**src/rtl/spi_cfg_reg_ctrl.sv**
```systemverilog
// Commits validated 16-bit SPI write frames into five 8-bit PWM configuration registers.
// Optional SPI_CFG_SYNC_UPDATE_EN: writes go to shadows, outputs reload on pwm_period_start.
module spi_cfg_reg_ctrl #(
   parameter int          MAX_ADDR = 4,
   parameter logic [7:0]  RST_VAL  = 8'h00
) (
   input  logic        clk,
   input  logic        rst_n,
   input  logic        frame_valid,
   input  logic [15:0] frame_data,
   input  logic        pwm_period_start,
   output logic        frame_ready,
   output logic        frame_done,
   output logic        err_pulse,
   output logic        overrun_pulse,
   output logic [7:0]  en_reg_out_7_0,
   output logic [7:0]  en_reg_out_15_8,
   output logic [7:0]  en_reg_pwm_7_0,
   output logic [7:0]  en_reg_pwm_15_8,
   output logic [7:0]  pwm_duty_cycle
);

   localparam int         NREGS = 5;
   localparam logic [6:0] MAX_A = 7'(MAX_ADDR);

   typedef enum logic [1:0] {IDLE, CHECK, COMMIT} state_t;

   state_t      state, state_nxt;
   logic [15:0] hold_p0;
   logic [6:0]  hold_addr;
   logic        hold_wr;
   logic        addr_ok;
   logic        commit;
   logic [7:0]  act_q [NREGS];

   assign hold_addr   = hold_p0[14:8];
   assign hold_wr     = hold_p0[15];
   assign addr_ok     = (hold_addr <= MAX_A);
   assign commit      = (state == COMMIT);
   assign frame_ready = (state == IDLE);

   always_ff @(posedge clk or negedge rst_n) begin
      if (!rst_n) state <= IDLE;
      else        state <= state_nxt;
   end

   always_comb begin
      state_nxt = state;
      case (state)
         IDLE:    if (frame_valid) state_nxt = CHECK;
         CHECK:   state_nxt = (hold_wr && addr_ok) ? COMMIT : IDLE;
         COMMIT:  state_nxt = IDLE;
         default: state_nxt = IDLE;
      endcase
   end

   // Frame hold register: only loaded in IDLE, so overrun frames never disturb it.
   always_ff @(posedge clk) begin
      if (frame_ready && frame_valid) hold_p0 <= frame_data;
   end

   always_ff @(posedge clk or negedge rst_n) begin
      if (!rst_n) begin
         frame_done    <= 1'b0;
         err_pulse     <= 1'b0;
         overrun_pulse <= 1'b0;
      end else begin
         frame_done    <= commit;
         err_pulse     <= (state == CHECK) && hold_wr && !addr_ok;
         overrun_pulse <= frame_valid && !frame_ready;
      end
   end

`ifdef SPI_CFG_SYNC_UPDATE_EN
   logic [7:0] shadow_q [NREGS];

   always_ff @(posedge clk or negedge rst_n) begin
      if (!rst_n) begin
         for (int i = 0; i < NREGS; i++) shadow_q[i] <= RST_VAL;
      end else if (commit) begin
         for (int i = 0; i < NREGS; i++)
            if (hold_addr == 7'(i)) shadow_q[i] <= hold_p0[7:0];
      end
   end

   // Outputs take the pre-write shadow when a commit lands on the same boundary edge.
   always_ff @(posedge clk or negedge rst_n) begin
      if (!rst_n) begin
         for (int i = 0; i < NREGS; i++) act_q[i] <= RST_VAL;
      end else if (pwm_period_start) begin
         for (int i = 0; i < NREGS; i++) act_q[i] <= shadow_q[i];
      end
   end
`else
   logic unused_period_start;
   assign unused_period_start = pwm_period_start;

   always_ff @(posedge clk or negedge rst_n) begin
      if (!rst_n) begin
         for (int i = 0; i < NREGS; i++) act_q[i] <= RST_VAL;
      end else if (commit) begin
         for (int i = 0; i < NREGS; i++)
            if (hold_addr == 7'(i)) act_q[i] <= hold_p0[7:0];
      end
   end
`endif

   assign en_reg_out_7_0  = act_q[0];
   assign en_reg_out_15_8 = act_q[1];
   assign en_reg_pwm_7_0  = act_q[2];
   assign en_reg_pwm_15_8 = act_q[3];
   assign pwm_duty_cycle  = act_q[4];

endmodule

```
**config.mk**
```make
export PLATFORM = asap7
export DESIGN_NAME = spi_cfg_reg_ctrl
export DESIGN_NICKNAME = d
export VERILOG_FILES = /design/src/rtl/spi_cfg_reg_ctrl.sv
export SDC_FILE = /design/constraint.sdc
export NUM_CORES = 1
export LEC_CHECK = 0
export ABC_AREA = 1
export BUFFER_PORTS_ARGS = -buffer_cell BUFx2_ASAP7_75t_R
export CAP_MARGIN = 5
export CELL_PAD_IN_SITES_DETAIL_PLACEMENT = 0
export CELL_PAD_IN_SITES_GLOBAL_PLACEMENT = 1
export CORE_AREA = 1 1 14.6 14.8
export CORNER = BC
export CTS_BUF_LIST = BUFx8_ASAP7_75t_R BUFx16f_ASAP7_75t_R
export CTS_CLUSTER_SIZE = 40
export DETAILED_ROUTE_END_ITERATION = 6
export DIE_AREA = 0 0 15.6 15.8
export PLACE_DENSITY_LB_ADDON = 0.05
export SLEW_MARGIN = 20
export SYNTH_ARGS = -nofsm -noshare
export SYNTH_HDL_FRONTEND = slang
export SYNTH_SLANG_ARGS = --single-unit
```
**constraint.sdc**
```tcl
# times in ps, capacitances in fF
create_clock -name clk -period 490 [get_ports clk]
set_input_delay 24.5 -clock clk [delete_from_list [all_inputs] [get_ports clk]]
set_output_delay 24.5 -clock clk [all_outputs]
set_load 5 [all_outputs]
```
==> results.yml, run 1 <==
route:
  drt_iter0_drc: 70
  m3_length_um: 417
  drc_errors: 0
  m4_length_um: 55
  routedWlPerCell_um: 1.82
  num_vias: 2838
  firstDrtPassIters: 3
  vias_per_cell: 5.34
  wl_m2_um: 448
  antenna_left: 0
  wl_um: 967
placed_design:
  gp_congestion: 0.526
  placed_area_um2: 54.3
  io_buffers: 62
  post-dp-hpwl_um: 676
yosys:
  synth-seq-area-share_pct: 46.3
  yosysWarnings: 1
  avgSynthCellArea_um2: 0.154
  async_reset_ff_share_pct: 73.8
  syn_inst: 305
  synthDistinctLibCells: 24
  synthFlopType: "DFFASRHQNx1"
  synth-seq-cells: 61
  synthesis.area_um2: 46.9
sta:
  fin_crit_sh_pct: 44.6
  worst_pin_slew_ps: 215
  setup-tns-final_ps: 0
  setup_violations: 0
  hold_viol: 0
  period_needed_ps: 218
  finClkSkew_ps: 1.87
  fmax_mhz: 4580
  timing.hold.ws_ps: 7.38
  slew_viol_final: 0
  grt_setup_unrepaired: "no"
  relSlewSlack_pct: 32.8
finish:
  final_area_um2: 57.9
  layout_commonest_cell: "BUFx2"
  drive_above_1_share_pct: 32.5
  seq_area_um2: 21.7
  area_delta_synth_final_pct: 23.5
  layout_common_cells: "BUFx2, INVx1, DFFASRHQNx1, TIEHIx1"
  num_antenna_cells: 0
  final_util_pct: 31.6
  multi_input_area_um2: 20.3
  final_nets: 446
  nFillCells: 918
clock_network:
  cts_root_buf: "BUFx8"
  cts_setup_buffers: 0
  cts_resized: 0
  cts_num_sinks: 61
  clk_path_buf_depth: 2
  cts_tree: "built"
  htreeDepth: 3
  clock_latency_ps: 40
  hold_buffers: 17
  path_clk_slew_ps: 11
  cts_inserted_buffers: 9
setup_path:
  timing.rr.end: "pwm_duty_cycle[6]"
  crit_chain: "INVx2, NAND2x2, NOR2x1, AO21x2, NAND2x2"
  critPathMaxFanout: 24
  cpPeakStageDelay_ps: 67
  end_kind: "register"
  rrSetupSlack_ps: 272
  rr_startpoint: "state[1]"
  critPathCapture: "pwm_duty_cycle[6]"
  crit_path_start_kind: "register"
  critPathLaunch: "state[1]"
  crit_type: "register to register"
  slowest_stage: "NOR2x1"
  required_ps: 516
  cpMostUsedCell: "NAND2x2"
  crit_arrival_ps: 245
  worst-r2r-cell-count: 5
pwr:
  p_leak_nw: 28.3
  power.density_mw_per_mm2: 7510
  worst_ir_drop_vdd_uv: 1900
floorplan:
  die_x_um: 15.6
  rows: 50
  die-area_um2: 246
  core_um2: 183
  start_util_pct: 25.6
  ios: 64
  die_h_um: 15.8
global_route:
  grt_pass1_vias: 2843
  grt_max_degree: 46
  grt_pass1_wl_um: 1530
  grtUsageTotal_pct: 5.14
  grt-ovfl-total: 0
hold_path:
  hold_class: "input pin to register"
job:
  max_cap_viol_count: 0
run_status:
  status: "finished, final reports clean"
## critical path: cells and delay by family, from the launching register on
kind	cells	cell delay (ps)
flops	1	50
simple gates	3	91
compound gates	1	42
buf+inv	1	11
## logic make-up (layout without fill, tap and decap cells)
| family | Yosys count | count (layout) | synth area share, % |
|---|---|---|---|
| AOI/OAI and AO/OA | 66 | 66 | 14.4 |
| DFF | 61 | 61 | 46.3 |
| buffers and inverters | 76 | 158 | 10.2 |
| and+or+nand+nor | 101 | 101 | 29.0 |
| other | 1 | 45 | 0.0933 |
## cells in the mapped netlist, types with 2 or more instances
master       count  area (um2)
INVx2            4       0.233
INVx1           58        2.54
NOR2x1          19        1.66
DFFHQNx1        16        4.67
AND2x2           3       0.262
OAI21x1         32        3.73
NAND2x2         26        3.79
BUFx6f           5       0.729
NAND2x1         11       0.962
DFFASRHQNx1     45        17.1
BUFx12f          3       0.787
AND3x1           2       0.175
AO21x1          31        2.71
BUFx2            3       0.219
NAND3x1         32        5.13
BUFx3            2       0.175
NOR2x2           4       0.583
NAND3x2          2       0.583
AO21x2           2       0.204
## layer usage
layer	track usage, %	vias to the layer above	part of all wire [%]
M1	-	1138	-
M2	11.9	1557	46
M3	9.23	100	43
M4	1.88	43	5.7
M5	2.41	0	4.8
M6	0	0	0
M7	0	-	0
## worst min-delay path by stage
| stage | from | endpoint | slack, ps | cells past startpoint |
|---|---|---|---|---|
| floorplan | rst_n | en_reg_out_15_8[0] | 8 | 0 |
| global placement | frame_valid | overrun_pulse | 38 | 2 |
| detailed placement | frame_valid | overrun_pulse | 38 | 2 |
| CTS | frame_valid | overrun_pulse | 5 | 3 |
| global route | frame_valid | overrun_pulse | 4 | 3 |
| finish | frame_valid | overrun_pulse | 7 | 3 |
## layout make-up
| cell class | count | share of cell area, % |
|---|---|---|
| clock buffers | 12 | 3.63 |
| clock inverters | 4 | 0.428 |
| well taps | 100 | 5.04 |
| multi-input cells | 167 | 35.1 |
| inverters | 63 | 4.93 |
| repair buffers | 79 | 9.94 |
| tie cells | 45 | 3.40 |
| flip-flops and latches | 61 | 37.5 |
## report_power, final
group	switching, mW	internal (mW)	total [mW]
logic	0.0618	0.0272	0.0890
registers	0.0150	0.144	0.159
clock network	0.0745	0.113	0.187
## state kept, by name, summed over array words and instances, names as in the netlist
signal,cells
frame_done,1
en_reg_out_15_8,8
err_pulse,1
overrun_pulse,1
en_reg_out_7_0,8
pwm_duty_cycle,8
en_reg_pwm_7_0,8
en_reg_pwm_15_8,8
state,2
hold_p0,16
## stage by stage
stage / instances / setup WS (ps) / power (mW)
after global routing: 531 / 262 / 0.454
final: 531 / 272 / 0.435
after floorplan: 349 / 325 / 0.235
after detailed placement: 498 / 274 / 0.250
after global placement: 498 / 275 / 0.250
after CTS: 531 / 272 / 0.442
Note: power is estimated with default switching activity, not from simulation.
==> inputs of run 2 (changes only) <==
Clock period 490 ps to 210 ps, I/O delays scaled along.
==> results.yml, run 2 (same netlist as run 1, synthesis figures left out) <==
placed_design:
  placed_area_um2: 55.4
  io_buffers: 62
  place_ws_ps: 31.0
  dp.cells: 508
  post-dp-hpwl_um: 711
  gp_congestion: 0.522
sta:
  slew_viol_final: 0
  period_needed_ps: 183
  setup_ws_ps: 26.9
  fin_crit_sh_pct: 87.2
  worst_pin_slew_ps: 69.3
  setup-tns-final_ps: 0
  fmax_mhz: 5460
  timing.hold.ws_ps: 2.74
  grt_setup_unrepaired: "no"
  setup_violations: 0
  relSlewSlack_pct: 78.3
  finClkSkew_ps: 2.28
  hold_viol: 0
finish:
  final_nets: 475
  num_antenna_cells: 0
  nFillCells: 938
  area_delta_synth_final_pct: 28.6
  final_area_um2: 60.3
  final_util_pct: 32.9
  layout_commonest_cell: "BUFx2"
  finalNonFillerCells: 560
  largest_reg_flops: 16
  drive_above_1_share_pct: 36.1
  layout_common_cells: "BUFx2, INVx1, DFFASRHQNx1, TIEHIx1"
  top_register: "hold_p0"
global_route:
  grt_pass1_vias: 2975
  grt_max_degree: 28
  grtUsageTotal_pct: 5.24
  grt_pass1_wl_um: 1560
  grt-ovfl-total: 0
route:
  num_vias: 2978
  routedWlPerCell_um: 1.73
  firstDrtPassIters: 2
  drc_errors: 0
  vias_per_cell: 5.32
  antenna_left: 0
  drt_iter0_drc: 56
  wl_um: 966
clock_network:
  cts_num_sinks: 61
  cts_resized: 0
  clk_path_buf_depth: 2
  htreeDepth: 3
  cts_root_buf: "BUFx8"
  hold_buffers: 36
  cts_tree: "built"
  path_clk_slew_ps: 11
  clock_latency_ps: 40
  cts_inserted_buffers: 9
  cts_setup_buffers: 0
hold_path:
  hold_class: "input pin to async pin"
floorplan:
  die-area_um2: 246
  die_x_um: 15.6
  start_util_pct: 25.6
  ios: 64
  core_um2: 183
  rows: 50
  die_h_um: 15.8
run_status:
  status: "finished, final reports clean"
setup_path:
  crit_arrival_ps: 209
  crit_type: "register to register"
  worst-r2r-cell-count: 6
  crit_path_start_kind: "register"
  required_ps: 236
  end_kind: "register"
  critPathMaxFanout: 24
pwr:
  power.density_mw_per_mm2: 16900
  power.total_mw: 1.02
  worst_ir_drop_vdd_uv: 3660
  p_leak_nw: 30.3
job:
  max_cap_viol_count: 0
## run 2: critical path, cell delays in order (launching register included)
cell	delay, ps
DFFHQNx1	51
NAND2x2	21
INVx1	16
NAND3x2	17
BUFx6f	20
OAI21x1	16
NAND2x2	11
## run 2: path summary, 6_finish.rpt
path,start,slack [ps],endpoint
worst max-delay path,hold_p0[10],27,en_reg_pwm_7_0[3]
worst min-delay path,rst_n,3,pwm_duty_cycle[0]
worst max register to register,hold_p0[10],27,en_reg_pwm_7_0[3]
worst min register to register,hold_p0[7],37,en_reg_out_7_0[7]
max in group asynchronous,rst_n,187,en_reg_pwm_7_0[5]
min in group clk,frame_valid,5,overrun_pulse
## run 2: power by group
| group | leakage [nW] | total [mW] | switching (mW) | internal [mW] |
|---|---|---|---|---|
| Sequential | 6.99 | 0.365 | 0.0299 | 0.335 |
| Clock | 1.91 | 0.430 | 0.169 | 0.261 |
| Combinational | 21.4 | 0.225 | 0.152 | 0.0728 |
| Total | 30.3 | 1.02 | 0.351 | 0.669 |
## run 2: final cells by class
type / instances / area (um2) / share of cell area [%]
Tap cell: 100 / 2.92 / 4.84
Inverter: 63 / 2.86 / 4.74
Multi-Input combinational cell: 167 / 20.3 / 33.7
Timing Repair Buffer: 108 / 8.19 / 13.6
Clock inverter: 4 / 0.190 / 0.314
Tie cell: 45 / 1.97 / 3.26
Clock buffer: 12 / 2.10 / 3.48
Sequential cell: 61 / 21.7 / 36.0
## run 2: routing by layer
metal  wire length [um]  GRT usage (%)  vias to the layer above  part of all wire (%)
M7                    0              0                        -                     0
M6                    0              0                        0                     0
M5                   39           2.38                        0                   4.0
M4                   50           1.78                       38                   5.2
M3                  446           9.65                      104                    46
M2                  430           12.0                     1640                    45
M1                    -              -                     1196                     -
==> inputs of run 3 (changes only) <==
Settings changed: CORE_AREA 1 1 14.6 14.8 to 1 1 20.1 10.8, DIE_AREA 0 0 15.6 15.8 to 0 0 21.1 11.8, GPL_ROUTABILITY_DRIVEN set to 0.
==> results.yml, run 3 (same netlist as run 1, synthesis figures left out) <==
finish:
  largest_reg_flops: 16
  final_nets: 475
  layout_commonest_cell: "BUFx2"
  layout_common_cells: "BUFx2, INVx1, DFFASRHQNx1, TIEHIx1"
  num_antenna_cells: 0
  top_register: "hold_p0"
  area_delta_synth_final_pct: 27.5
  final_util_pct: 32.2
  nFillCells: 906
  drive_above_1_share_pct: 36.3
setup_path:
  crit_path_start_kind: "register"
  cp_top_family: "simple AND/OR/NAND/NOR gates"
  end_kind: "register"
  crit_type: "register to register"
  slowest_stage: "DFFASRHQNx1"
  cpPeakStageDelay_ps: 50
  crit_arrival_ps: 206
  critPathMaxFanout: 12
  crit_chain: "INVx2, NAND2x2, NOR3x2, BUFx6f, NAND3x1, NAND2x2"
  cpMostUsedCell: "NAND2x2"
  critPathBufInv: 2
  required_ps: 236
pwr:
  pwr-share-comb_pct: 22.1
  power.density_mw_per_mm2: 17500
  switchingPower_uw: 352
  sw_frac_of_total_pct: 33.7
  internal-power_uw: 691
  worst_ir_drop_vdd_uv: 4030
  clockPowerShare_pct: 43.0
  p_leak_nw: 30.9
  seqPwrFrac_pct: 34.9
floorplan:
  core_um2: 185
  ios: 64
  start_util_pct: 25.3
  die_x_um: 21.1
  rows: 36
  die-area_um2: 249
  die_h_um: 11.8
clock_network:
  cts_root_buf: "BUFx8"
  cts_inserted_buffers: 9
  clock_latency_ps: 40
  htreeDepth: 3
  path_clk_slew_ps: 10
  cts_resized: 0
  cts_setup_buffers: 0
  cts_num_sinks: 61
  clk_path_buf_depth: 2
  hold_buffers: 34
  cts_tree: "built"
route:
  wl_um: 1020
  m4_length_um: 54
  drc_errors: 0
  drt_iter0_drc: 49
  antenna_left: 0
  firstDrtPassIters: 3
  routedWlPerCell_um: 1.92
  num_vias: 3014
  vias_per_cell: 5.67
  wl_m2_um: 536
  m3_length_um: 397
global_route:
  grt_pass1_wl_um: 1580
  grt_max_degree: 46
  grtUsageTotal_pct: 5.29
  grt_pass1_vias: 2971
  grt-ovfl-total: 0
sta:
  fin_crit_sh_pct: 85.7
  relSlewSlack_pct: 46.4
  period_needed_ps: 180
  slew_viol_final: 0
  fmax_mhz: 5560
  hold_viol: 0
  setup_violations: 0
  finClkSkew_ps: 1.76
  worst_pin_slew_ps: 171
  setup-tns-final_ps: 0
  grt_setup_unrepaired: "no"
placed_design:
  io_buffers: 62
  post-dp-hpwl_um: 764
hold_path:
  hold_class: "input pin to async pin"
job:
  max_cap_viol_count: 0
run_status:
  status: "finished, final reports clean"
run 3: changes by cell type in the layout (fill, tap and decap cells not counted), sizes merged:
cell,previous run,this run
BUF,120,121
INV,67,66
run 3: power by group through the flow:
stage	Sequential, mW	Combinational [mW]	Clock [mW]
detailed placement	0.371	0.219	0
CTS	0.364	0.233	0.458
global route	0.366	0.244	0.474
finish	0.364	0.230	0.449
global placement	0.371	0.219	0
floorplan	0.370	0.178	0
run 3: final cells by class:
class                   count  area, um2  area share [%]
flip-flops and latches     61       21.7            36.4
multi-input cells         167       20.3            34.0
well taps                  72       2.10            3.51
clock inverters             3      0.146           0.244
repair buffers            108       8.34            14.0
inverters                  63       2.86            4.78
tie cells                  45       1.97            3.29
clock buffers              13       2.27            3.81
run 3: path summary, 6_finish.rpt:
kind                              from                 end  slack (ps)  cells after the start
max                           state[1]  en_reg_pwm_15_8[6]          30                      6
min                              rst_n   pwm_duty_cycle[4]           3                      1
max reg2reg                   state[1]  en_reg_pwm_15_8[6]          30                      6
min reg2reg                 hold_p0[7]   en_reg_out_7_0[7]          38                      1
max in group asynchronous        rst_n   en_reg_pwm_7_0[4]         175                      1
min in group clk           frame_valid       overrun_pulse           6                      4
run 3: metal layers:
layer  GRT usage [%]  part of all wire, %
M5              1.37                  3.1
M3              8.56                   39
M6                 0                    0
M2              13.9                   53
M7                 0                    0
M4              2.32                  5.3
run 3: per-stage QoR:
stage | cells | area, um2 | total power [mW] | setup slack, ps | hold WS, ps
2_1_floorplan | 349 | 48.8 | 0.548 | 44.8 | -6.40
3_3_place_gp | 482 | 54.9 | 0.591 | 32.9 | 23.8
3_5_place_dp | 482 | 54.9 | 0.590 | 31.6 | 23.9
4_1_cts | 532 | 59.7 | 1.06 | 29.8 | 3.37
5_1_grt | 532 | 59.7 | 1.08 | 22.6 | 3.55
6_report | 532 | 59.7 | 1.04 | 30.1 | 3.04
run 3: worst register-to-register path, stage delays in order, from the launching register on:
cell,delay [ps]
DFFASRHQNx1,50
INVx2,14
NAND2x2,14
NOR3x2,30
BUFx6f,31
NAND3x1,18
NAND2x2,10
